Note: the PDK is modified. The flow below ran on ASAP7 with modified .lib files, in which the cells' delays, pin capacitances and power were randomly rescaled. The results are therefore not those of the original ASAP7. The other PDK files (.lef, .gds, wire RC) are unchanged.

## src/rtl/stopwatch_pkg.sv

```systemverilog
// Shared types and limits for the stopwatch controller.
// The lap/freeze feature is enabled by defining STOPWATCH_LAP_EN.
package stopwatch_pkg;

  typedef enum logic [1:0] {
    IDLE    = 2'd0,
    RUNNING = 2'd1,
    PAUSED  = 2'd2,
    FULL    = 2'd3
  } state_t;

  localparam int HOUR_W = 4;
  localparam int MIN_W  = 6;
  localparam int SEC_W  = 6;
  localparam int MS_W   = 10;

  localparam logic [MS_W-1:0]   MS_MAX   = 10'd999;
  localparam logic [SEC_W-1:0]  SEC_MAX  = 6'd59;
  localparam logic [MIN_W-1:0]  MIN_MAX  = 6'd59;
  localparam logic [HOUR_W-1:0] HOUR_MAX = 4'd9;

endpackage

```

## src/rtl/stopwatch_time_counter.sv

```systemverilog
// Millisecond prescaler plus cascaded ms/s/min/h live counters.
// Saturates at 9:59:59.999; ms_tick flags the cycle a millisecond is due.
module stopwatch_time_counter import stopwatch_pkg::*; #(
  parameter int MS_DIV = 25000
) (
  input  logic              clk,
  input  logic              reset,
  input  logic              advance,
  input  logic              clear,
  output logic [HOUR_W-1:0] hours,
  output logic [MIN_W-1:0]  minutes,
  output logic [SEC_W-1:0]  seconds,
  output logic [MS_W-1:0]   milliseconds,
  output logic              ms_tick,
  output logic              at_max
);

  localparam int PW = (MS_DIV > 1) ? $clog2(MS_DIV) : 1;
  localparam logic [PW-1:0] PRESC_LAST = PW'(MS_DIV - 1);

  logic [PW-1:0]     presc_q;
  logic [MS_W-1:0]   ms_q;
  logic [SEC_W-1:0]  sec_q;
  logic [MIN_W-1:0]  min_q;
  logic [HOUR_W-1:0] hour_q;

  assign ms_tick = advance && (presc_q == PRESC_LAST);
  assign at_max  = (hour_q == HOUR_MAX) && (min_q == MIN_MAX) &&
                   (sec_q == SEC_MAX) && (ms_q == MS_MAX);

  // All carries resolve in one edge; at the ceiling the tick is swallowed.
  always_ff @(posedge clk) begin
    if (reset || clear) begin
      presc_q <= '0;
      ms_q    <= '0;
      sec_q   <= '0;
      min_q   <= '0;
      hour_q  <= '0;
    end else if (advance) begin
      presc_q <= ms_tick ? '0 : presc_q + 1'b1;
      if (ms_tick && !at_max) begin
        if (ms_q == MS_MAX) begin
          ms_q <= '0;
          if (sec_q == SEC_MAX) begin
            sec_q <= '0;
            if (min_q == MIN_MAX) begin
              min_q  <= '0;
              hour_q <= hour_q + 1'b1;
            end else begin
              min_q <= min_q + 1'b1;
            end
          end else begin
            sec_q <= sec_q + 1'b1;
          end
        end else begin
          ms_q <= ms_q + 1'b1;
        end
      end
    end
  end

  assign hours        = hour_q;
  assign minutes      = min_q;
  assign seconds      = sec_q;
  assign milliseconds = ms_q;

endmodule

```

## src/rtl/stopwatch_controller.sv

```systemverilog
// Stopwatch FSM with frame-synchronous display registers.
// Lap freeze is compiled in only when STOPWATCH_LAP_EN is defined.
module stopwatch_controller import stopwatch_pkg::*; #(
  parameter int CLK_HZ = 25000000
) (
  input  logic              clk,
  input  logic              reset,
  input  logic              start_stop,
  input  logic              clear,
  input  logic              lap,
  input  logic              frame_start,
  output logic [HOUR_W-1:0] hours,
  output logic [MIN_W-1:0]  minutes,
  output logic [SEC_W-1:0]  seconds,
  output logic [MS_W-1:0]   milliseconds,
  output logic              running,
  output logic              overflow,
  output logic              display_frozen
);

  localparam int MS_DIV = CLK_HZ / 1000;

  state_t state, state_next;

  logic [HOUR_W-1:0] live_hours;
  logic [MIN_W-1:0]  live_minutes;
  logic [SEC_W-1:0]  live_seconds;
  logic [MS_W-1:0]   live_ms;
  logic              ms_tick;
  logic              at_max;

  stopwatch_time_counter #(.MS_DIV(MS_DIV)) u_time (
    .clk          (clk),
    .reset        (reset),
    .advance      (state == RUNNING),
    .clear        (clear),
    .hours        (live_hours),
    .minutes      (live_minutes),
    .seconds      (live_seconds),
    .milliseconds (live_ms),
    .ms_tick      (ms_tick),
    .at_max       (at_max)
  );

  always_ff @(posedge clk) begin
    if (reset) state <= IDLE;
    else       state <= state_next;
  end

  // Reaching the ceiling wins over a simultaneous pause request.
  always_comb begin
    state_next = state;
    if (clear) begin
      state_next = IDLE;
    end else begin
      case (state)
        IDLE:    if (start_stop) state_next = RUNNING;
        RUNNING: begin
          if (ms_tick && at_max) state_next = FULL;
          else if (start_stop)   state_next = PAUSED;
        end
        PAUSED:  if (start_stop) state_next = RUNNING;
        default: state_next = state;
      endcase
    end
  end

  assign running  = (state == RUNNING);
  assign overflow = (state == FULL);

`ifdef STOPWATCH_LAP_EN
  logic frozen_q;

  always_ff @(posedge clk) begin
    if (reset || clear)
      frozen_q <= 1'b0;
    else if (lap && (state == RUNNING || state == PAUSED))
      frozen_q <= ~frozen_q;
  end

  assign display_frozen = frozen_q;
`else
  logic unused_lap;
  assign unused_lap     = lap;
  assign display_frozen = 1'b0;
`endif

  // Nonblocking load means a frame on a carry edge captures pre-increment time.
  always_ff @(posedge clk) begin
    if (reset) begin
      hours        <= '0;
      minutes      <= '0;
      seconds      <= '0;
      milliseconds <= '0;
    end else if (frame_start && !display_frozen) begin
      hours        <= live_hours;
      minutes      <= live_minutes;
      seconds      <= live_seconds;
      milliseconds <= live_ms;
    end
  end

endmodule

```

## config.mk

```make
export PLATFORM = asap7
export DESIGN_NAME = stopwatch_controller
export DESIGN_NICKNAME = d
export VERILOG_FILES = /design/src/rtl/stopwatch_pkg.sv /design/src/rtl/stopwatch_time_counter.sv /design/src/rtl/stopwatch_controller.sv
export SDC_FILE = /design/constraint.sdc
export NUM_CORES = 1
export LEC_CHECK = 0
export ABC_AREA = 1
export BC_NLDM_LIB_FILES = /design/modified/asap7sc7p5t_AO_RVT_FF_nldm_211120.lib /design/modified/asap7sc7p5t_INVBUF_RVT_FF_nldm_220122.lib /design/modified/asap7sc7p5t_OA_RVT_FF_nldm_211120.lib /design/modified/asap7sc7p5t_SIMPLE_RVT_FF_nldm_211120.lib /design/modified/asap7sc7p5t_SEQ_RVT_FF_nldm_220123.lib
export BUFFER_PORTS_ARGS = -buffer_cell BUFx2_ASAP7_75t_R
export CAP_MARGIN = 20
export CORE_ASPECT_RATIO = 0.8
export CORE_MARGIN = 0.75
export CORE_UTILIZATION = 50
export CORNER = BC
export CTS_CLUSTER_SIZE = 10
export DETAILED_ROUTE_END_ITERATION = 10
export PLACE_DENSITY = 0.73
export SLEW_MARGIN = 20
export SYNTH_ARGS = -nofsm -noshare
export SYNTH_HDL_FRONTEND = slang
export SYNTH_SLANG_ARGS = --single-unit
export TNS_END_PERCENT = 50
```

## constraint.sdc

```tcl
# times in ps, capacitances in fF
create_clock -name clk -period 205 [get_ports clk]
set_clock_uncertainty 5 [all_clocks]
set_input_delay 0 -clock clk [delete_from_list [all_inputs] [get_ports clk]]
set_output_delay 0 -clock clk [all_outputs]
set_load 1 [all_outputs]
```

## asap7_excerpts/config.mk

```make
# From asap7/config.mk (excerpt)
# The design's config.mk overrides what is set with ?=.
export DONT_USE_CELLS          = *x1p*_ASAP7* *xp*_ASAP7*
export DONT_USE_CELLS          += SDF* ICG*
export MIN_ROUTING_LAYER       ?= M2
export MIN_CLK_ROUTING_LAYER   ?= M4
export MAX_ROUTING_LAYER       ?= M7
```

## asap7_excerpts/tech.lef

```lef
# From asap7/lef/asap7_tech_1x_201209.lef (excerpt)
LAYER M1
  TYPE ROUTING ;
  DIRECTION VERTICAL ;
  PITCH 0.036 ;
  WIDTH 0.018 ;
END M1
LAYER M2
  TYPE ROUTING ;
  DIRECTION HORIZONTAL ;
  WIDTH 0.018 ;
  PITCH 0.045 0.036 ;
END M2
LAYER M3
  TYPE ROUTING ;
  DIRECTION VERTICAL ;
  PITCH 0.036 ;
  WIDTH 0.018 ;
END M3
LAYER M4
  TYPE ROUTING ;
  DIRECTION HORIZONTAL ;
  PITCH 0.048 ;
  WIDTH 0.024 ;
END M4
LAYER M5
  TYPE ROUTING ;
  DIRECTION VERTICAL ;
  PITCH 0.048 ;
  WIDTH 0.024 ;
END M5
LAYER M6
  TYPE ROUTING ;
  DIRECTION HORIZONTAL ;
  PITCH 0.064 ;
  WIDTH 0.032 ;
END M6
LAYER M7
  TYPE ROUTING ;
  DIRECTION VERTICAL ;
  PITCH 0.064 ;
  WIDTH 0.032 ;
  TYPE ROUTING ;
  DIRECTION VERTICAL ;
END M7
# From asap7/lef/asap7sc7p5t_28_R_1x_220121a.lef (excerpt)
SITE asap7sc7p5t
  CLASS CORE ;
  SIZE 0.054 BY 0.270 ;
END asap7sc7p5t
```

## asap7_excerpts/setRC.tcl

```tcl
# From asap7/setRC.tcl (excerpt)
# kohm/um and fF/um, for estimates until the routed wires are extracted.
set_layer_rc -layer M2 -resistance 4.62311E-02 -capacitance 1.84542E-01
set_layer_rc -layer M3 -resistance 3.63251E-02 -capacitance 1.53955E-01
set_layer_rc -layer M4 -resistance 2.03083E-02 -capacitance 1.89434E-01
set_layer_rc -layer M5 -resistance 1.93005E-02 -capacitance 1.71593E-01
set_layer_rc -layer M6 -resistance 1.18619E-02 -capacitance 1.76146E-01
set_layer_rc -layer M7 -resistance 1.25311E-02 -capacitance 1.47030E-01
set_wire_rc -signal -resistance 3.23151E-02 -capacitance 1.73323E-01
set_wire_rc -clock -resistance 5.13971E-02 -capacitance 1.44549E-01
```

## asap7_excerpts/modified/cells.lib

```liberty
/* Modified .lib (not the original ASAP7 values) */
/* An excerpt, not the whole library; the values are the modified ones that the flow read. Cells:
   for some kinds of gate, the type with the most total area after synthesis of the first run. Some
   cells of the worst setup path after layout of the first run are included. Delay tables are given
   for some arcs of that path, cut to the rows and columns near its slews and loads. Where several
   tables fit an arc's edges, the slowest sets its delay; tables that set no delay on this path are
   left out. The other tables are samples, cut to their first index points. Units and nominal
   conditions, the same in each file, are given once. Everything else is left out. */
/* /design/modified/asap7sc7p5t_AO_RVT_FF_nldm_211120.lib (modified) */
library (asap7sc7p5t_AO_RVT_FF_nldm_211120) {
  delay_model : table_lookup;
  capacitive_load_unit (1,ff);
  leakage_power_unit : "1pW";
  time_unit : "1ps";
  voltage_unit : "1V";
  nom_voltage : 0.77;
  lu_table_template (delay_template_7x7_x1) {
    variable_1 : input_net_transition;
    variable_2 : total_output_net_capacitance;
  }
  power_lut_template (power_template_7x7_x1) {
    variable_1 : input_transition_time;
    variable_2 : total_output_net_capacitance;
  }
  cell (AOI21x1_ASAP7_75t_R) {
    area : 0.11664;
    leakage_power () {
      value : 79.1767;
    }
    pin (Y) {
      direction : output;
      function : "(!A1 * !B) + (!A2 * !B)";
      timing () {
        related_pin : "A1";
        timing_sense : negative_unate;
        timing_type : combinational;
        cell_rise (delay_template_7x7_x1) {
          index_1 ("5, 10, 20");
          index_2 ("0.36, 0.72, 1.44");
          values ( \
            "4.65515, 5.46341, 7.00343", \
            "5.38851, 6.28705, 7.85374", \
            "6.39187, 7.4265, 9.27365" \
          );
        }
      }
      internal_power () {
        related_pin : "B";
        when : "(!A1 * !A2)";
        rise_power (power_template_7x7_x1) {
          index_1 ("5, 10");
          index_2 ("0.36, 0.72");
          values ( \
            "0.285824, 0.290032", \
            "0.281014, 0.283349" \
          );
        }
      }
    }
    pin (A1) {
      direction : input;
      capacitance : 1.56214;
      rise_capacitance : 1.54133;
      fall_capacitance : 1.56214;
    }
    pin (A2) {
      direction : input;
      capacitance : 1.37311;
      rise_capacitance : 1.37194;
      fall_capacitance : 1.37311;
    }
    pin (B) {
      direction : input;
      capacitance : 1.56444;
      rise_capacitance : 1.56444;
      fall_capacitance : 1.5613;
    }
  }
}
/* /design/modified/asap7sc7p5t_INVBUF_RVT_FF_nldm_220122.lib (modified) */
library (asap7sc7p5t_INVBUF_RVT_FF_nldm_211120) {
  lu_table_template (delay_template_7x7_x1) {
    variable_1 : input_net_transition;
    variable_2 : total_output_net_capacitance;
  }
  cell (BUFx2_ASAP7_75t_R) {
    area : 0.0729;
    leakage_power () {
      value : 123.51;
    }
    pin (Y) {
      direction : output;
      function : "A";
    }
    pin (A) {
      direction : input;
      capacitance : 0.54819;
      rise_capacitance : 0.54819;
      fall_capacitance : 0.547871;
    }
  }
  cell (BUFx3_ASAP7_75t_R) {
    area : 0.08748;
    pin (Y) {
      direction : output;
      function : "A";
      timing () {
        related_pin : "A";
        timing_sense : positive_unate;
        timing_type : combinational;
        cell_rise (delay_template_7x7_x1) {
          index_1 ("5, 10, 20");
          index_2 ("2.88, 5.76, 11.52");
          values ( \
            "14.4651, 17.6237, 23.4167", \
            "16.1076, 19.2542, 25.0389", \
            "19.0696, 22.2299, 27.9678" \
          );
        }
      }
    }
    pin (A) {
      direction : input;
      capacitance : 0.658837;
      rise_capacitance : 0.658698;
      fall_capacitance : 0.658837;
    }
  }
  cell (INVx1_ASAP7_75t_R) {
    area : 0.04374;
    leakage_power () {
      value : 36.8563;
    }
    pin (Y) {
      direction : output;
      function : "!A";
      timing () {
        related_pin : "A";
        timing_sense : negative_unate;
        timing_type : combinational;
        cell_fall (delay_template_7x7_x1) {
          index_1 ("10, 20, 40");
          index_2 ("0.72, 1.44, 2.88");
          values ( \
            "5.20118, 6.9843, 10.0053", \
            "6.54843, 8.94098, 12.6358", \
            "8.2289, 11.4547, 16.451" \
          );
        }
      }
    }
    pin (A) {
      direction : input;
      capacitance : 0.717902;
      rise_capacitance : 0.717862;
      fall_capacitance : 0.717902;
    }
  }
}
/* /design/modified/asap7sc7p5t_OA_RVT_FF_nldm_211120.lib (modified) */
library (asap7sc7p5t_OA_RVT_FF_nldm_211120) {
  lu_table_template (delay_template_7x7_x1) {
    variable_1 : input_net_transition;
    variable_2 : total_output_net_capacitance;
  }
  cell (OA211x2_ASAP7_75t_R) {
    area : 0.11664;
    leakage_power () {
      value : 139.535;
    }
    pin (Y) {
      direction : output;
      function : "(A1 * B * C) + (A2 * B * C)";
    }
    pin (A1) {
      direction : input;
      capacitance : 0.508696;
      rise_capacitance : 0.504441;
      fall_capacitance : 0.508696;
    }
    pin (A2) {
      direction : input;
      capacitance : 0.536194;
      rise_capacitance : 0.535863;
      fall_capacitance : 0.536194;
    }
    pin (B) {
      direction : input;
      capacitance : 0.410796;
      rise_capacitance : 0.410796;
      fall_capacitance : 0.404474;
    }
    pin (C) {
      direction : input;
      capacitance : 0.420425;
      rise_capacitance : 0.420425;
      fall_capacitance : 0.412793;
    }
  }
  cell (OAI21x1_ASAP7_75t_R) {
    area : 0.11664;
    pin (Y) {
      direction : output;
      function : "(!A1 * !A2) + (!B)";
      timing () {
        related_pin : "B";
        timing_sense : negative_unate;
        timing_type : combinational;
        when : "(!A1 * A2)";
        cell_fall (delay_template_7x7_x1) {
          index_1 ("20, 40, 80, 160");
          index_2 ("0.72, 1.44");
          values ( \
            "8.60625, 10.4476", \
            "10.7736, 13.1776", \
            "13.5243, 16.5276", \
            "16.9781, 21.0179" \
          );
        }
      }
    }
    pin (A1) {
      direction : input;
      capacitance : 1.16486;
      rise_capacitance : 1.16486;
      fall_capacitance : 1.15142;
    }
    pin (A2) {
      direction : input;
      capacitance : 1.01418;
      rise_capacitance : 1.01295;
      fall_capacitance : 1.01418;
    }
    pin (B) {
      direction : input;
      capacitance : 1.29616;
      rise_capacitance : 1.29557;
      fall_capacitance : 1.29616;
    }
  }
}
/* /design/modified/asap7sc7p5t_SIMPLE_RVT_FF_nldm_211120.lib (modified) */
library (asap7sc7p5t_SIMPLE_RVT_FF_nldm_250407) {
  lu_table_template (delay_template_7x7) {
    variable_1 : input_net_transition;
    variable_2 : total_output_net_capacitance;
  }
  power_lut_template (power_template_7x7) {
    variable_1 : input_transition_time;
    variable_2 : total_output_net_capacitance;
  }
  cell (AND2x2_ASAP7_75t_R) {
    area : 0.08748;
    cell_leakage_power : 104.184;
    leakage_power () {
      value : 104.184;
    }
    pin (Y) {
      direction : output;
      function : "(A * B)";
      timing () {
        related_pin : "A";
        timing_sense : positive_unate;
        timing_type : combinational;
        cell_rise (delay_template_7x7) {
          index_1 ("5, 10");
          index_2 ("1.44, 2.88");
          values ( \
            "16.5656, 19.4021", \
            "17.6713, 20.5051" \
          );
        }
      }
    }
    pin (A) {
      direction : input;
      capacitance : 0.667322;
      rise_capacitance : 0.667322;
      fall_capacitance : 0.653998;
    }
    pin (B) {
      direction : input;
      capacitance : 0.680873;
      rise_capacitance : 0.679844;
      fall_capacitance : 0.680873;
    }
  }
  cell (NAND2x1_ASAP7_75t_R) {
    area : 0.08748;
    cell_leakage_power : 64.2601;
    leakage_power () {
      value : 64.2601;
    }
    pin (Y) {
      direction : output;
      function : "(!A) + (!B)";
      internal_power () {
        related_pin : "B";
        rise_power (power_template_7x7) {
          index_1 ("5, 10");
          index_2 ("0.72, 1.44, 2.88");
          values ( \
            "0.214963, 0.235024, 0.25338", \
            "0.196059, 0.213464, 0.233709" \
          );
        }
      }
    }
    pin (A) {
      direction : input;
      capacitance : 1.26241;
      rise_capacitance : 1.26241;
      fall_capacitance : 1.22301;
    }
    pin (B) {
      direction : input;
      capacitance : 1.26424;
      rise_capacitance : 1.26236;
      fall_capacitance : 1.26424;
    }
  }
  cell (NAND3x1_ASAP7_75t_R) {
    area : 0.16038;
    pin (Y) {
      direction : output;
      function : "(!A) + (!B) + (!C)";
      timing () {
        related_pin : "C";
        timing_sense : negative_unate;
        timing_type : combinational;
        cell_rise (delay_template_7x7) {
          index_1 ("5, 10, 20");
          index_2 ("1.44, 2.88, 5.76");
          values ( \
            "12.2837, 16.0578, 23.4247", \
            "13.8306, 17.6264, 25.0245", \
            "17.0832, 20.8888, 28.2978" \
          );
        }
      }
    }
    pin (A) {
      direction : input;
      capacitance : 1.6622;
      rise_capacitance : 1.65704;
      fall_capacitance : 1.6622;
    }
    pin (B) {
      direction : input;
      capacitance : 1.61689;
      rise_capacitance : 1.61689;
      fall_capacitance : 1.56438;
    }
    pin (C) {
      direction : input;
      capacitance : 1.56009;
      rise_capacitance : 1.56009;
      fall_capacitance : 1.50194;
    }
  }
  cell (NOR2x1_ASAP7_75t_R) {
    area : 0.08748;
    cell_leakage_power : 53.6713;
    leakage_power () {
      value : 53.6713;
    }
    pin (Y) {
      direction : output;
      function : "(!A * !B)";
      timing () {
        related_pin : "A";
        timing_sense : negative_unate;
        timing_type : combinational;
        cell_fall (delay_template_7x7) {
          index_1 ("5, 10, 20");
          index_2 ("0.72, 1.44, 2.88");
          values ( \
            "9.54416, 11.9887, 16.7063", \
            "11.6102, 14.0789, 18.8246", \
            "14.7528, 17.8823, 23.1309" \
          );
        }
      }
    }
    pin (A) {
      direction : input;
      capacitance : 0.99139;
      rise_capacitance : 0.958003;
      fall_capacitance : 0.99139;
    }
    pin (B) {
      direction : input;
      capacitance : 1.00481;
      rise_capacitance : 1.00481;
      fall_capacitance : 1.00303;
    }
  }
  cell (OR4x1_ASAP7_75t_R) {
    area : 0.10206;
    cell_leakage_power : 51.9005;
    leakage_power () {
      value : 51.9005;
    }
    pin (Y) {
      direction : output;
      function : "(A) + (B) + (C) + (D)";
      timing () {
        related_pin : "A";
        timing_sense : positive_unate;
        timing_type : combinational;
        cell_rise (delay_template_7x7) {
          index_1 ("5, 10, 20");
          index_2 ("0.72, 1.44");
          values ( \
            "9.66634, 11.6622", \
            "11.0475, 13.0457", \
            "12.9514, 14.9894" \
          );
        }
      }
    }
    pin (A) {
      direction : input;
      capacitance : 0.584668;
      rise_capacitance : 0.584668;
      fall_capacitance : 0.583288;
    }
    pin (B) {
      direction : input;
      capacitance : 0.546144;
      rise_capacitance : 0.535908;
      fall_capacitance : 0.546144;
    }
    pin (C) {
      direction : input;
      capacitance : 0.544977;
      rise_capacitance : 0.533703;
      fall_capacitance : 0.544977;
    }
    pin (D) {
      direction : input;
      capacitance : 0.561094;
      rise_capacitance : 0.548836;
      fall_capacitance : 0.561094;
    }
  }
  cell (TIELOx1_ASAP7_75t_R) {
    area : 0.04374;
    cell_leakage_power : 2.18012;
    leakage_power () {
      value : 2.18012;
    }
    pin (L) {
      direction : output;
      function : "0";
    }
  }
  cell (XOR2x2_ASAP7_75t_R) {
    area : 0.16038;
    cell_leakage_power : 217.654;
    leakage_power () {
      value : 217.654;
    }
    pin (Y) {
      direction : output;
      function : "(A * !B) + (!A * B)";
      timing () {
        related_pin : "A";
        timing_sense : non_unate;
        timing_type : combinational;
        cell_rise (delay_template_7x7) {
          index_1 ("5, 10");
          index_2 ("1.44, 2.88");
          values ( \
            "20.6544, 22.966", \
            "21.9664, 24.2817" \
          );
        }
      }
    }
    pin (A) {
      direction : input;
      capacitance : 1.03566;
      rise_capacitance : 0.955468;
      fall_capacitance : 1.03566;
    }
    pin (B) {
      direction : input;
      capacitance : 1.12501;
      rise_capacitance : 1.12501;
      fall_capacitance : 1.11821;
    }
  }
}
/* /design/modified/asap7sc7p5t_SEQ_RVT_FF_nldm_220123.lib (modified) */
library (asap7sc7p5t_SEQ_RVT_FF_nldm_220123) {
  lu_table_template (delay_template_7x7) {
    variable_1 : input_net_transition;
    variable_2 : total_output_net_capacitance;
  }
  power_lut_template (passive_power_template_7x1) {
    variable_1 : input_transition_time;
  }
  cell (DFFHQNx1_ASAP7_75t_R) {
    area : 0.2916;
    leakage_power () {
      value : 245.638;
    }
    pin (QN) {
      direction : output;
      function : "IQN";
      timing () {
        related_pin : "CLK";
        timing_sense : non_unate;
        timing_type : rising_edge;
        cell_rise (delay_template_7x7) {
          index_1 ("10, 20");
          index_2 ("1.44, 2.88");
          values ( \
            "30.1231, 34.3763", \
            "32.1555, 36.4031" \
          );
        }
      }
    }
    pin (CLK) {
      direction : input;
      capacitance : 0.568991;
      rise_capacitance : 0.564019;
      fall_capacitance : 0.568991;
      internal_power () {
        when : "(!D * !QN)";
        fall_power (passive_power_template_7x1) {
          index_1 ("5, 10, 20");
          values ( \
            "0.671543, 0.666122, 0.661298" \
          );
        }
      }
    }
    pin (D) {
      direction : input;
      capacitance : 0.677272;
      rise_capacitance : 0.677272;
      fall_capacitance : 0.674989;
    }
    ff (IQN,IQNN) {
      clocked_on : "CLK";
      next_state : "!D";
    }
  }
}
```

# results with the modified .lib
* After elaboration in Yosys (flattened, before gate mapping)
Index checks and enable logic that the tools add are counted.
** Storage, ports and cells
- Register bits after elaboration :: 69
- Input bits :: 6
- Output and inout port bits :: 29
- Logic and storage cells :: 50
** Operators by class
- Add/sub/neg operators :: 5
- Equality and inequality tests :: 10
- Muxes and demuxes :: 8
- Reductions and logical operators :: 17
** Operators by type and width (number)
- 15-bit by 1-bit adder with 15-bit output, second input constant :: 1
- 15-bit == test, second input constant :: 1
- 15-bit two-way mux :: 1
- 6-bit by 1-bit adder with 6-bit output, second input constant :: 2
- 6-bit == test, second input constant :: 2
- 6-bit two-way mux :: 2
- 10-bit by 1-bit adder with 10-bit output, second input constant :: 1
- 10-bit == test, second input constant :: 1
- 10-bit two-way mux :: 1
- 1-bit logical AND :: 6
- 2-bit two-way mux :: 3
- 3-bit AND reduction :: 2
- 5-bit AND reduction :: 1
- 4-bit by 1-bit adder with 4-bit output, second input constant :: 1
- 2-bit == test, second input constant :: 2
- 4-bit == test, second input constant :: 1
- 2-bit one-hot mux with 2 select lines :: 1
- 4-bit AND reduction :: 1
- 2-bit OR reduction :: 2
- 3-bit != test, second input constant :: 1
- 2-bit by 1-bit == test with 1-bit output, second input constant :: 1
- 2-bit zero test :: 1
- 2-bit by 1-bit != test with 1-bit output, second input constant :: 1
- 2-bit AND reduction :: 1
- other kinds (3) :: 3

* Depth between registers and ports, before layout
Gate-level depths: netlist of the first run.
- Depth in word-level cells :: 7
- Gate-level depth with buffers :: 12
- Gate-level depth less buffers :: 11

* Cells and area by module
From an unflattened synthesis of the first run, not the netlist that was laid out.
** Unflattened totals
- Cells, all modules :: 447
- Area total of the unflattened synthesis :: 55.579 µm²
** By module, submodules not included
- stopwatch_time_counter :: instances 1, cells an instance 315, area an instance 38.170 µm², sequential area each 11.956 µm²
- stopwatch_controller :: instances 1, cells an instance 132, area an instance 17.409 µm², sequential area each 8.165 µm²

* Worst setup path after synthesis of the first run
Ideal clock, no wire load.
- Path kind :: flip-flop to flip-flop
- From :: reg u_time.sec_q[3] (netlist: u_time.seconds[3])
- To :: reg u_time.min_q[2] (netlist: u_time.minutes[2])
- Library setup time :: 12.0 ps
- Arrival time :: 190.8 ps
- Required time :: 188.0 ps
- Setup slack :: -2.8 ps
- Cell stages (with the launch flop) :: 11
- Buffers on the path :: 1
- Clock period less this slack :: 207.8 ps
- Path through :: DFFHQNx1 > INVx1 > NAND2x1 > OR3x2 > INVx3 > NAND2x2 > INVx4 > AOI211x1 > BUFx6f > AO21x1 > AOI21x1
** On the way
- Cells in the longest elaborated chain, start to end :: 6
** Ends and longest elaborated chain
- from (decl) :: line stopwatch_time_counter.sv:23 : logic [SEC_W-1:0] sec_q;
- from (signal assigned) :: line stopwatch_time_counter.sv:53 : sec_q <= sec_q + 1'b1;
- 6-bit == test * :: line stopwatch_time_counter.sv:29, stopwatch_time_counter.sv:44
- 1-bit logical AND :: line stopwatch_time_counter.sv:28 : assign at_max = (hour_q == HOUR_MAX) && (min_q == MIN_MAX) &&
- 1-bit logical AND :: line stopwatch_time_counter.sv:29 : (sec_q == SEC_MAX) && (ms_q == MS_MAX);
- 1-bit zero test :: line stopwatch_time_counter.sv:41 : if (ms_tick && !at_max) begin
- 1-bit logical AND :: line stopwatch_time_counter.sv:41
- 4-bit AND reduction (no source line) *
- to (signal assigned) :: line stopwatch_time_counter.sv:50 : min_q <= min_q + 1'b1;
- to (decl) :: line stopwatch_time_counter.sv:24 : logic [MIN_W-1:0] min_q;
Every way passes the cells marked *; elsewhere a longest branch is shown, timed or not.
A chain may end at the register's enable or synchronous reset.

* Final worst setup path of the first run
- From :: reg u_time.presc_q[5]
- To :: reg u_time.presc_q[8]
** On the way
- Cells in the longest elaborated chain, start to end :: 3
- Elaborated cells on any way between the ends :: 4
- Those cells by class :: 1 x add/sub; 1 x eq/ne; 1 x mux; 1 x reduce/logical
** Ends and longest elaborated chain
- from (decl) :: line stopwatch_time_counter.sv:21 : logic [PW-1:0] presc_q;
- from (signal assigned) :: line stopwatch_time_counter.sv:40 : presc_q <= ms_tick ? '0 : presc_q + 1'b1;
- parallel branches: the longest is 2 deep, another holds 15-bit by 1-bit adder with 15-bit output
- 15-bit two-way mux * :: line stopwatch_time_counter.sv:40
Every way passes the cells marked *.

* Cells and area after synthesis of the first run, for the excerpt's cell types
** Cells by type
- DFFHQNx1 :: number 69, area 20.120 µm²
- NAND2x1 :: number 79, area 6.911 µm²
- AOI21x1 :: number 36, area 4.199 µm²
- NOR2x1 :: number 46, area 4.024 µm²
- INVx1 :: number 80, area 3.499 µm²
- OA211x2 :: number 26, area 3.033 µm²
- NAND3x1 :: number 14, area 2.245 µm²
- XOR2x2 :: number 14, area 2.245 µm²
- BUFx2 :: number 23, area 1.677 µm²
- OR4x1 :: number 13, area 1.327 µm²
- OAI21x1 :: number 8, area 0.933 µm²
- AND2x2 :: number 8, area 0.700 µm²
- BUFx3 :: number 4, area 0.350 µm²
- TIELOx1 :: number 1, area 0.044 µm²
- types not in the excerpt (18) :: number 89, area 9.098 µm²
- all cells :: number 510, area 60.405 µm²

* Slew, load and delay along the final worst setup path of the first run
With extracted wires. A load is pins plus wire; the timer also models wire resistance, so a delay can differ from the table's value at that load.
** Start of the path
- Path kind :: flip-flop to flip-flop
- Clock arrival at the launching flip-flop :: 49.8 ps
** Arcs
- DFFHQNx1 :: arc CLK->QN, edge in and out rise->rise, input wire delay 0.0 ps, slew at the input 17.1 ps, fanout 2, output load 2.01 fF, cell delay 33.1 ps, arrival at the output 82.9 ps
- BUFx3 :: arc A->Y, edge in and out rise->rise, input wire delay 0.2 ps, slew at the input 16.4 ps, fanout 9, output load 6.08 fF, cell delay 21.3 ps, arrival at the output 104.4 ps
- INVx1 :: arc A->Y, edge in and out rise->fall, input wire delay 0.3 ps, slew at the input 17.1 ps, fanout 2, output load 2.15 fF, cell delay 10.0 ps, arrival at the output 114.8 ps
- NAND2x1 :: arc B->Y, edge in and out fall->rise, input wire delay 0.2 ps, slew at the input 13.1 ps, fanout 1, output load 1.09 fF, cell delay 9.2 ps, arrival at the output 124.1 ps
- NOR2x1 :: arc A->Y, edge in and out rise->fall, input wire delay 0.1 ps, slew at the input 11.6 ps, fanout 1, output load 1.62 fF, cell delay 15.2 ps, arrival at the output 139.4 ps
- NAND3x1 :: arc C->Y, edge in and out fall->rise, input wire delay 0.1 ps, slew at the input 17.9 ps, fanout 2, output load 1.80 fF, cell delay 17.3 ps, arrival at the output 156.9 ps
- NOR2x1 :: arc B->Y, edge in and out rise->fall, input wire delay 0.1 ps, slew at the input 20.6 ps, fanout 3, output load 3.01 fF, cell delay 21.8 ps, arrival at the output 178.9 ps
- NOR2x1 :: arc B->Y, edge in and out fall->rise, input wire delay 0.5 ps, slew at the input 28.4 ps, fanout 3, output load 4.30 fF, cell delay 30.4 ps, arrival at the output 209.7 ps
- OAI21x1 :: arc B->Y, edge in and out rise->fall, input wire delay 0.3 ps, slew at the input 44.8 ps, fanout 1, output load 1.13 fF, cell delay 12.5 ps, arrival at the output 222.5 ps
- NOR2x1 :: arc B->Y, edge in and out fall->rise, input wire delay 0.1 ps, slew at the input 14.8 ps, fanout 1, output load 0.84 fF, cell delay 11.8 ps, arrival at the output 234.4 ps
** At the end point
- Arrival time :: 234.5 ps
- Required time :: 242.0 ps
- Setup slack :: 7.6 ps

# results with the modified .lib
==> flow_summary.ini, run 1 <==
[timing]
timing_hold_violations_final = 0
timing.fmax_ghz = 5.065
final.min_clock_period_ps = 197.4
worst-slew-pin-transition_ps = 87.71
timing_max_transition_violations_final = 0
rsz0062_at_grt = false
finalSetupViolations = 0
total_negative_slack_ps = 0
min_period_over_period = 0.9631
timing.slew.headroom = 0.7259

[global_route]
grt_pass1_wl_um = 1763
maximum_number_of_pins_on_one_net_before_global_route_repair = 27
gr-total-overflow = 0
grt_util_all_layers = 0.08645
via_count_of_the_first_global_routing_pass = 4029

[final_layout]
finish.cell_count_without_fillers = 668
final_net_count = 599
syn_to_final_growth_pct = 15.79
fraction_of_final_layout_cells_sized_beyond_drive_strength_1 = 0.3322
antenna-diode-count = 0

[cts]
clk_root_buffer_cell = BUFx4
cts_htree_levels = 3
clock_sink_count = 69
tritoncts = done
ctsLongestPathBuffers = 2
clkSlewWorstSetupHoldPaths_ps = 18
clock_latency_of_the_later_clocked_register_in_the_worst_skew_pair_ps = 51
postCtsSetupRepairBufs = 0
cts_inserted_buffers = 9

[setup_path]
crit_path_max_fanout = 9
critPathCaptureType = flip-flop
cp_cell_sequence = BUFx3 > INVx1 > NAND2x1 > NOR2x1 > NAND3x1 > NOR2x1 > NOR2x1 > OAI21x1 > NOR2x1
r2r.worst_path.cells = 9
cp.depth = 9
critical_path.max_stage_delay_ps = 33
cp-startpoint = u_time.presc_q[5]
crit_family = simple AND/OR/NAND/NOR gates
critical-path-top-cell-by-count = NOR2x1
critPathArrivalTime_ps = 234
cell_type_of_the_slowest_stage_on_the_worst_timing_path = DFFHQNx1
crit_path_start_kind = flip-flop
critPathKind = flip-flop to flip-flop
worst-endpoint-required_ps = 242
critical_path.reg2reg.startpoint = u_time.presc_q[5]
worstPathBufferInverterCount = 2

[floorplanning]
fp.dieArea_um2 = 156.2
coreArea_um2 = 119.1
die_width_um = 13.79
placementRows = 36
die_y_um = 11.33
design.portCount = 35
initial_core_util = 0.5070

[drt]
drt-pass1-iter-count = 3
drc_errors = 0
via_count = 4312
detail_route.wl_per_cell_um = 1.540
initialDrtViolationCount = 65
drt-vias-per-instance = 6.455
routed_wl_um = 1029
final_antenna_net_count = 0

[logic_synthesis]
synth-seq-cells = 69
syn_nets = 516
synth.yosys.seq_area_share = 0.3331
yosysUniqueCellTypes = 32
postSynthAreaPerCell_um2 = 0.1184
post_synth_instance_area_um2 = 60.41
syn-instance-count = 510
yosys_most_used_dff = DFFHQNx1
synth_async_sr_flop_share = 0
synth.yosys.warnings = 1

[run_status]
run_status = finished, final reports clean

[run]
maxCapViolations = 0

[place]
globalplace.congestion = 0.5585
placed_insts = 644
dp_hpwl_um = 796.8
port_buffers = 32

[power_and_ir_drop]
p_leak_uw = 0.05994
power_density_nw_per_um2 = 11880
ir_drop_mv = 3.694

[worst_hold_path]
worstHoldPathType = input pin to flip-flop
hold_path_startpoint = frame_start
holdPathStages = 3
[worst paths after layout]
| kind | slack (ps) | to |
|---|---|---|
| setup / recovery | 8 | u_time.presc_q[8] |
| hold / removal | 8 | hours[0] |
| setup reg to reg | 8 | u_time.presc_q[8] |
| hold reg to reg | 29 | u_time.presc_q[1] |
[tightest hold or removal path, delay by kind of cell]
family	cells	cell delay, ps
compound gates	1	27
buf+inv	2	46
[routing by layer]
metal	wire length (um)	part of all wire	up-vias	track usage
M6	0	0	0	0
M2	427	0.41	2289	0.1950
M3	507	0.49	197	0.1770
M4	78	0.076	26	0.03085
M5	15	0.015	0	0.01585
M7	0	0	-	0
M1	-	-	1800	-
[layout by cell type (no fill, tap or decap), types with 3 or more instances in the layout]
master | netlist | layout
AND2x2 | 8 | 8
AND3x1 | 7 | 7
AND4x1 | 3 | 3
AO21x1 | 30 | 30
AOI211x1 | 3 | 3
AOI21x1 | 36 | 36
BUFx2 | 23 | 42
BUFx3 | 4 | 58
BUFx4 | 0 | 12
BUFx6f | 4 | 3
DFFHQNx1 | 69 | 68
INVx1 | 80 | 78
INVx2 | 3 | 6
NAND2x1 | 79 | 79
NAND3x1 | 14 | 14
NOR2x1 | 46 | 45
NOR2x2 | 2 | 3
OA211x2 | 26 | 26
OA21x2 | 9 | 9
OAI21x1 | 8 | 8
OR2x2 | 4 | 4
OR3x1 | 7 | 7
OR4x1 | 13 | 13
OR5x1 | 6 | 6
XOR2x2 | 14 | 14
[final cells by class]
cell class,instances,area (um2)
Clock buffer,12,1.225
Tap cell,72,2.100
Clock inverter,2,0.1458
Inverter,86,3.937
Sequential cell,69,20.14
Fill cell,621,49.21
Multi-Input combinational cell,322,33.67
Tie cell,1,0.04374
Timing Repair Buffer,104,8.690
[repair_timing]
action | CTS | global route
resized for setup | 0 | 1
setup endpoints to repair | 0 | 2
hold buffers | 10 | 0
endpoints found under the hold margin | 38 | 0
[where the power goes]
group / switching, uW / internal, uW
clock network: 182 / 100
registers: 3.37 / 474
logic: 42.3 / 29.2
[cell families (layout without fill, tap and decap cells)]
kind of cell | after synthesis | count (layout) | synth area share
AND/OR/NAND/NOR | 193 | 193 | 0.3075
buffers and inverters | 118 | 204 | 0.1098
AO/OA/AOI/OAI | 113 | 113 | 0.2064
flip-flops | 69 | 69 | 0.3331
XOR/XNOR | 16 | 16 | 0.04248
other | 1 | 1 | 0.0007241
[Yosys cell counts (6+ instances only)]
cell / count / area [um2]
INVx1: 80 / 3.499
NAND2x1: 79 / 6.911
DFFHQNx1: 69 / 20.12
NOR2x1: 46 / 4.024
AOI21x1: 36 / 4.199
AO21x1: 30 / 2.624
OA211x2: 26 / 3.033
BUFx2: 23 / 1.677
NAND3x1: 14 / 2.245
XOR2x2: 14 / 2.245
OR4x1: 13 / 1.327
OA21x2: 9 / 0.9185
AND2x2: 8 / 0.6998
OAI21x1: 8 / 0.9331
AND3x1: 7 / 0.6124
OR3x1: 7 / 0.6124
OR5x1: 6 / 0.6998
[flip-flops by register name, summed over array words and instances, names as in the netlist]
register and flops:
u_time.seconds 6, u_time.hours 4, seconds 6, u_time.presc_q 15, state 2, hours 4, u_time.milliseconds 10, milliseconds 10
u_time.minutes 6, minutes 6
[stage by stage]
stage | util | instance area [um2] | hold WS, ps | setup WS [ps] | power (uW)
6_report | 0.5870 | 69.94 | 8.243 | 7.572 | 830.7
3_3_place_gp | 0.5691 | 67.81 | 20.24 | 8.819 | 562.7
2_1_floorplan | - | 60.51 | 2.918 | 0.6635 | 547.3
5_1_grt | 0.5870 | 69.94 | 7.122 | 0.3126 | 856.8
4_1_cts | 0.5868 | 69.91 | 7.195 | 7.875 | 835.6
3_5_place_dp | 0.5691 | 67.81 | 20.75 | 6.855 | 563.4
No activity file was read; power rests on OpenSTA's default activity.
==> inputs of run 2 (changes only) <==
--- a/config.mk
+++ b/config.mk
@@ -9,13 +9,15 @@
 export BC_NLDM_LIB_FILES = /design/modified/asap7sc7p5t_AO_RVT_FF_nldm_211120.lib /design/modified/asap7sc7p5t_INVBUF_RVT_FF_nldm_220122.lib /design/modified/asap7sc7p5t_OA_RVT_FF_nldm_211120.lib /design/modified/asap7sc7p5t_SIMPLE_RVT_FF_nldm_211120.lib /design/modified/asap7sc7p5t_SEQ_RVT_FF_nldm_220123.lib
 export BUFFER_PORTS_ARGS = -buffer_cell BUFx2_ASAP7_75t_R
 export CAP_MARGIN = 20
+export CELL_PAD_IN_SITES_DETAIL_PLACEMENT = 0
+export CELL_PAD_IN_SITES_GLOBAL_PLACEMENT = 1
 export CORE_ASPECT_RATIO = 0.8
 export CORE_MARGIN = 0.75
-export CORE_UTILIZATION = 50
+export CORE_UTILIZATION = 43
 export CORNER = BC
 export CTS_CLUSTER_SIZE = 10
 export DETAILED_ROUTE_END_ITERATION = 10
-export PLACE_DENSITY = 0.73
+export PLACE_DENSITY_LB_ADDON = 0.1
 export SLEW_MARGIN = 20
 export SYNTH_ARGS = -nofsm -noshare
 export SYNTH_HDL_FRONTEND = slang
# results with the modified .lib
==> flow_summary.ini, run 2 (synthesis gave the netlist of run 1 again) <==
[run_status]
run_status = finished, final reports clean

[place]
dpl_cell_area_um2 = 67.69
port_buffers = 32
globalplace.congestion = 0.5264
dp_hpwl_um = 793.6

[cts]
clkSlewWorstSetupHoldPaths_ps = 20
tritoncts = done
cts_htree_levels = 3
clk_root_buffer_cell = BUFx4
ctsLongestPathBuffers = 2
clock_latency_of_the_later_clocked_register_in_the_worst_skew_pair_ps = 53
clock_sink_count = 69
cts_inserted_buffers = 9

[timing]
min_period_over_period = 0.9744
finalSetupViolations = 0
total_negative_slack_ps = 0
worst-slew-pin-transition_ps = 93.81
timing_max_transition_violations_final = 0
timing_hold_violations_final = 0
final.min_clock_period_ps = 199.8
rsz0062_at_grt = true
timing.fmax_ghz = 5.006
timing.slew.headroom = 0.7069
whs_ps = 8.905

[final_layout]
layout_commonest_cell = NAND2x1
fillCellCount = 752
layout_top_registers = u_time.presc_q (15), milliseconds (10), u_time.milliseconds (10)
layout.cell_area.non_filler_um2 = 70.44
final_net_count = 596
largest_register_ffs = 15
regArea_um2 = 20.14
syn_to_final_growth_pct = 16.61
max_flop_register = u_time.presc_q
layout_common_cells = 79 x NAND2x1, 78 x INVx1, 68 x DFFHQNx1, 54 x BUFx3, 45 x NOR2x1
antenna-diode-count = 0
multi_input_comb_area_um2 = 33.67
fraction_of_final_layout_cells_sized_beyond_drive_strength_1 = 0.3311

[setup_path]
r2r_end = u_time.seconds[0]
critPathKind = flip-flop to flip-flop
crit_path_start_kind = flip-flop
critPathCaptureType = flip-flop
critPathArrivalTime_ps = 237
crit_path_max_fanout = 11
worst-endpoint-required_ps = 242
reg2reg_setup_slack_ps = 5
critical_path.reg2reg.startpoint = u_time.minutes[2]
r2r.worst_path.cells = 9

[global_route]
m2_usage_grt = 0.1955
maximum_number_of_pins_on_one_net_before_global_route_repair = 53
gr-total-overflow = 0
grt_util_all_layers = 0.07803
via_count_of_the_first_global_routing_pass = 3877
global_route_track_usage_on_m4 = 0.02923
grt_pass1_wl_um = 1801
grt.m3_usage = 0.1406
grt_most_used_layer = M2

[floorplanning]
die_width_um = 14.75
coreArea_um2 = 139.3
placementRows = 39
die_y_um = 12.10
initial_core_util = 0.4336
design.portCount = 35
fp.dieArea_um2 = 178.5

[drt]
routed_wl_um = 1071
drt-pass1-iter-count = 3
detail_route.wl_per_cell_um = 1.591
drc_errors = 0
via_count = 4235
initialDrtViolationCount = 67
final_antenna_net_count = 0
drt-vias-per-instance = 6.293

[worst_hold_path]
holdPathStages = 6
hold_path_startpoint = clear
worstHoldEndpoint = u_time.minutes[5]
worstHoldPathType = input pin to flip-flop

[power_and_ir_drop]
power_density_nw_per_um2 = 12590
p_leak_uw = 0.06028
ir_drop_mv = 4.507
post_layout_power_uw = 886.9

[run]
maxCapViolations = 0
==> run 2: cell types whose count changed in the layout (fill, tap and decap cells not counted), sizes merged <==
cell / change
BUF: -1
==> run 2: final cells by class <==
cell class,count,share of cell area
Multi-Input combinational cell,322,0.4780
Inverter,86,0.05589
Tap cell,78,0.03229
Tie cell,1,0.0006210
Clock inverter,2,0.002277
Clock buffer,14,0.02380
Timing Repair Buffer,101,0.1213
Sequential cell,69,0.2859
==> run 2: report_power, final <==
group | switching [uW] | total, uW | internal (uW)
Combinational | 42.6 | 71.8 | 29.2
Sequential | 3.26 | 476 | 473
Clock | 199 | 339 | 139
Total | 245 | 887 | 642
==> run 2: worst max path at each step <==
stage / from / to / slack [ps]
after global routing: u_time.minutes[2] / u_time.seconds[0] / -2
after global placement: u_time.minutes[2] / u_time.seconds[0] / 4
after detailed placement: u_time.minutes[2] / u_time.seconds[0] / 1
after floorplan: u_time.minutes[0] / u_time.minutes[1] / 0.7
final: u_time.minutes[2] / u_time.seconds[0] / 5
after CTS: u_time.minutes[2] / u_time.seconds[0] / 0.4
==> run 2: repair_timing <==
action / 4_1_cts / 5_1_grt
gates resized for setup: 0 / 2
hold endpoints to repair: 22 / 0
hold buffers: 10 / 0
endpoints found under the setup margin: 0 / 6
setup buffers: 0 / 0
==> run 2: layer usage <==
layer | share of wire | wire length (um)
M7 | 0 | 0
M6 | 0 | 0
M5 | 0.020 | 21
M4 | 0.053 | 57
M3 | 0.45 | 482
M2 | 0.48 | 510
==> run 2: critical path, stage by stage (launching register included) <==
cell and delay (ps):
DFFHQNx2 36, INVx2 7, OR3x2 28, NOR2x2 16
NAND2x2 14, INVx4 12, AOI211x1 16, BUFx10 26
XOR2x2 19, NOR2x1 9
==> run 2: through the flow <==
step,util,setup slack [ps],cells
finish,0.5056,5.242,673
global route,0.5056,-2.108,673
CTS,0.5043,0.3966,672
detailed placement,0.4859,1.447,646
global placement,0.4859,3.947,646
floorplan,-,0.6635,510
==> inputs of run 3 (changes only) <==
--- a/config.mk
+++ b/config.mk
@@ -15,9 +15,10 @@
 export CORE_MARGIN = 0.75
 export CORE_UTILIZATION = 43
 export CORNER = BC
-export CTS_CLUSTER_SIZE = 10
+export CTS_CLUSTER_SIZE = 24
 export DETAILED_ROUTE_END_ITERATION = 10
 export PLACE_DENSITY_LB_ADDON = 0.1
+export SETUP_SLACK_MARGIN = 50.0
 export SLEW_MARGIN = 20
 export SYNTH_ARGS = -nofsm -noshare
 export SYNTH_HDL_FRONTEND = slang
# results with the modified .lib
==> flow_summary.ini, run 3 (synthesis gave the netlist of run 1 again) <==
[run_status]
run_status = finished, final reports clean

[worst_hold_path]
hold_path_startpoint = start_stop
holdPathStages = 7
worstHoldPathType = input pin to flip-flop

[power_and_ir_drop]
internal_power_uw = 624.9
p_sw_frac = 0.2923
comb_power_share = 0.082
seq_power_share = 0.539
p_leak_uw = 0.06894
share_clk_of_total_power = 0.379
switchingPower_uw = 258.1
power_density_nw_per_um2 = 11780
ir_drop_mv = 3.460

[drt]
routed_length_on_m3_um = 538
drt-vias-per-instance = 6.291
detail_route.wl_per_cell_um = 1.599
drc_errors = 0
drt-pass1-iter-count = 4
initialDrtViolationCount = 55
via_count = 4404
final_antenna_net_count = 0
routed_wl_um = 1119
wl_m4_um = 62
detail_route.wirelength.m2_um = 493

[setup_path]
critPathCaptureType = flip-flop
critPathArrivalTime_ps = 234
reg2reg_setup_slack_ps = 11
critical_path.reg2reg.startpoint = u_time.seconds[3]
critPathKind = flip-flop to flip-flop
crit_path_start_kind = flip-flop
cp_cell_sequence = INVx2 > NAND2x1 > OR3x2 > INVx3 > NAND2x2 > INVx4 > AOI211x1 > BUFx6f > XOR2x2 > NOR2x1
worst-endpoint-required_ps = 245
cell_type_of_the_slowest_stage_on_the_worst_timing_path = DFFHQNx1
crit_path_max_fanout = 5
critical_path.max_stage_delay_ps = 34
r2r.worst_path.cells = 10
cp-startpoint = u_time.seconds[3]

[timing]
min_period_over_period = 0.9470
timing.slew.headroom = 0.7189
timing.fmax_ghz = 5.151
timing_max_transition_violations_final = 0
whs_ps = 4.366
total_negative_slack_ps = 0
finalSetupViolations = 0
worst-slew-pin-transition_ps = 89.94
post-route-worst-setup-slack_ps = 10.87
rsz0062_at_grt = true
final.min_clock_period_ps = 194.1
timing_hold_violations_final = 0

[floorplanning]
die_width_um = 14.75
design.portCount = 35
initial_core_util = 0.4336
placementRows = 39
fp.dieArea_um2 = 178.5
die_y_um = 12.10
coreArea_um2 = 139.3

[final_layout]
layout_common_cells = 74 x BUFx3, 68 x DFFHQNx1, 67 x INVx1, 67 x NAND2x1, 40 x BUFx2
layout_top_registers = u_time.presc_q (15), milliseconds (10), u_time.milliseconds (10)
multi_input_comb_area_um2 = 35.18
max_flop_register = u_time.presc_q
layout_commonest_cell = BUFx3
antenna-diode-count = 0
final_net_count = 623
fillCellCount = 791
finish.cell_count_without_fillers = 700
regArea_um2 = 20.14
fraction_of_final_layout_cells_sized_beyond_drive_strength_1 = 0.4132
largest_register_ffs = 15
syn_to_final_growth_pct = 24.06

[global_route]
via_count_of_the_first_global_routing_pass = 4157
grt_util_all_layers = 0.08242
gr-total-overflow = 0
maximum_number_of_pins_on_one_net_before_global_route_repair = 43
grt_pass1_wl_um = 1898

[place]
setup_slack_at_placement_ps = 5.311
dp_hpwl_um = 805.6
placed_insts = 647
port_buffers = 32
globalplace.congestion = 0.5336

[cts]
ctsLongestPathBuffers = 2
clk_root_buffer_cell = BUFx4
clock_latency_of_the_later_clocked_register_in_the_worst_skew_pair_ps = 53
clock_sink_count = 69
tritoncts = done
clkSlewWorstSetupHoldPaths_ps = 21
cts_inserted_buffers = 9
cts_htree_levels = 3

[run]
maxCapViolations = 0
[run 3: cell types whose count changed in the layout (fill, tap and decap cells not counted), sizes merged]
cell,previous run,this run
INV,88,91
BUF,115,139
[run 3: area by class of cell]
type,instances,area share
inverter,86,0.05564
sequential,69,0.2687
clock inverter,5,0.005253
timing repair buffer,128,0.1521
tap,78,0.03035
tie,1,0.0005837
multi-input combinational,322,0.4695
clock buffer,11,0.01790
[run 3: what timing repair did]
item,in CTS,in global routing
hold buffers,8,0
setup buffers,23,4
endpoints found under the hold margin,27,0
gates cloned,2,0
setup endpoints to repair,41,43
gates resized for setup,32,7
pin swaps,23,14
[run 3: stage by stage]
| step | utilization | instance area (um2) | power [uW] |
|---|---|---|---|
| global placement | 0.4916 | 68.48 | 563.1 |
| floorplan | - | 61.25 | 547.3 |
| CTS | 0.5331 | 74.27 | 890.8 |
| global route | 0.5379 | 74.94 | 910.5 |
| finish | 0.5379 | 74.94 | 883.1 |
| detailed placement | 0.4916 | 68.48 | 563.5 |
[run 3: final timing paths]
path / to
hold / removal: state[1]
setup reg to reg: u_time.seconds[0]
setup / recovery: u_time.seconds[0]
hold reg to reg: minutes[2]
[run 3: power by group through the flow]
| stage | clock [uW] | combinational, uW | sequential, uW |
|---|---|---|---|
| 6_report | 335 | 72.2 | 476 |
| 3_3_place_gp | 0 | 68.6 | 494 |
| 3_5_place_dp | 0 | 69.0 | 494 |
| 5_1_grt | 358 | 76.7 | 476 |
| 2_1_floorplan | 0 | 53.1 | 494 |
| 4_1_cts | 342 | 73.1 | 476 |
[run 3: metal layers]
metal  track usage  up-vias  part of all wire
M3          0.1587      157              0.48
M2          0.1946     2364              0.44
M7               0        -                 0
M6               0        0                 0
M4         0.02923       33             0.055
M5         0.02072        0             0.021
M1               -     1850                 -
[run 3: worst max-delay path: cells and delay by family (launching register included)]
| kind | cells | cell delay, ps |
|---|---|---|
| simple gates | 4 | 53 |
| buf+inv | 4 | 47 |
| flops | 1 | 34 |
| compound gates | 1 | 27 |
| xor+xnor | 1 | 17 |
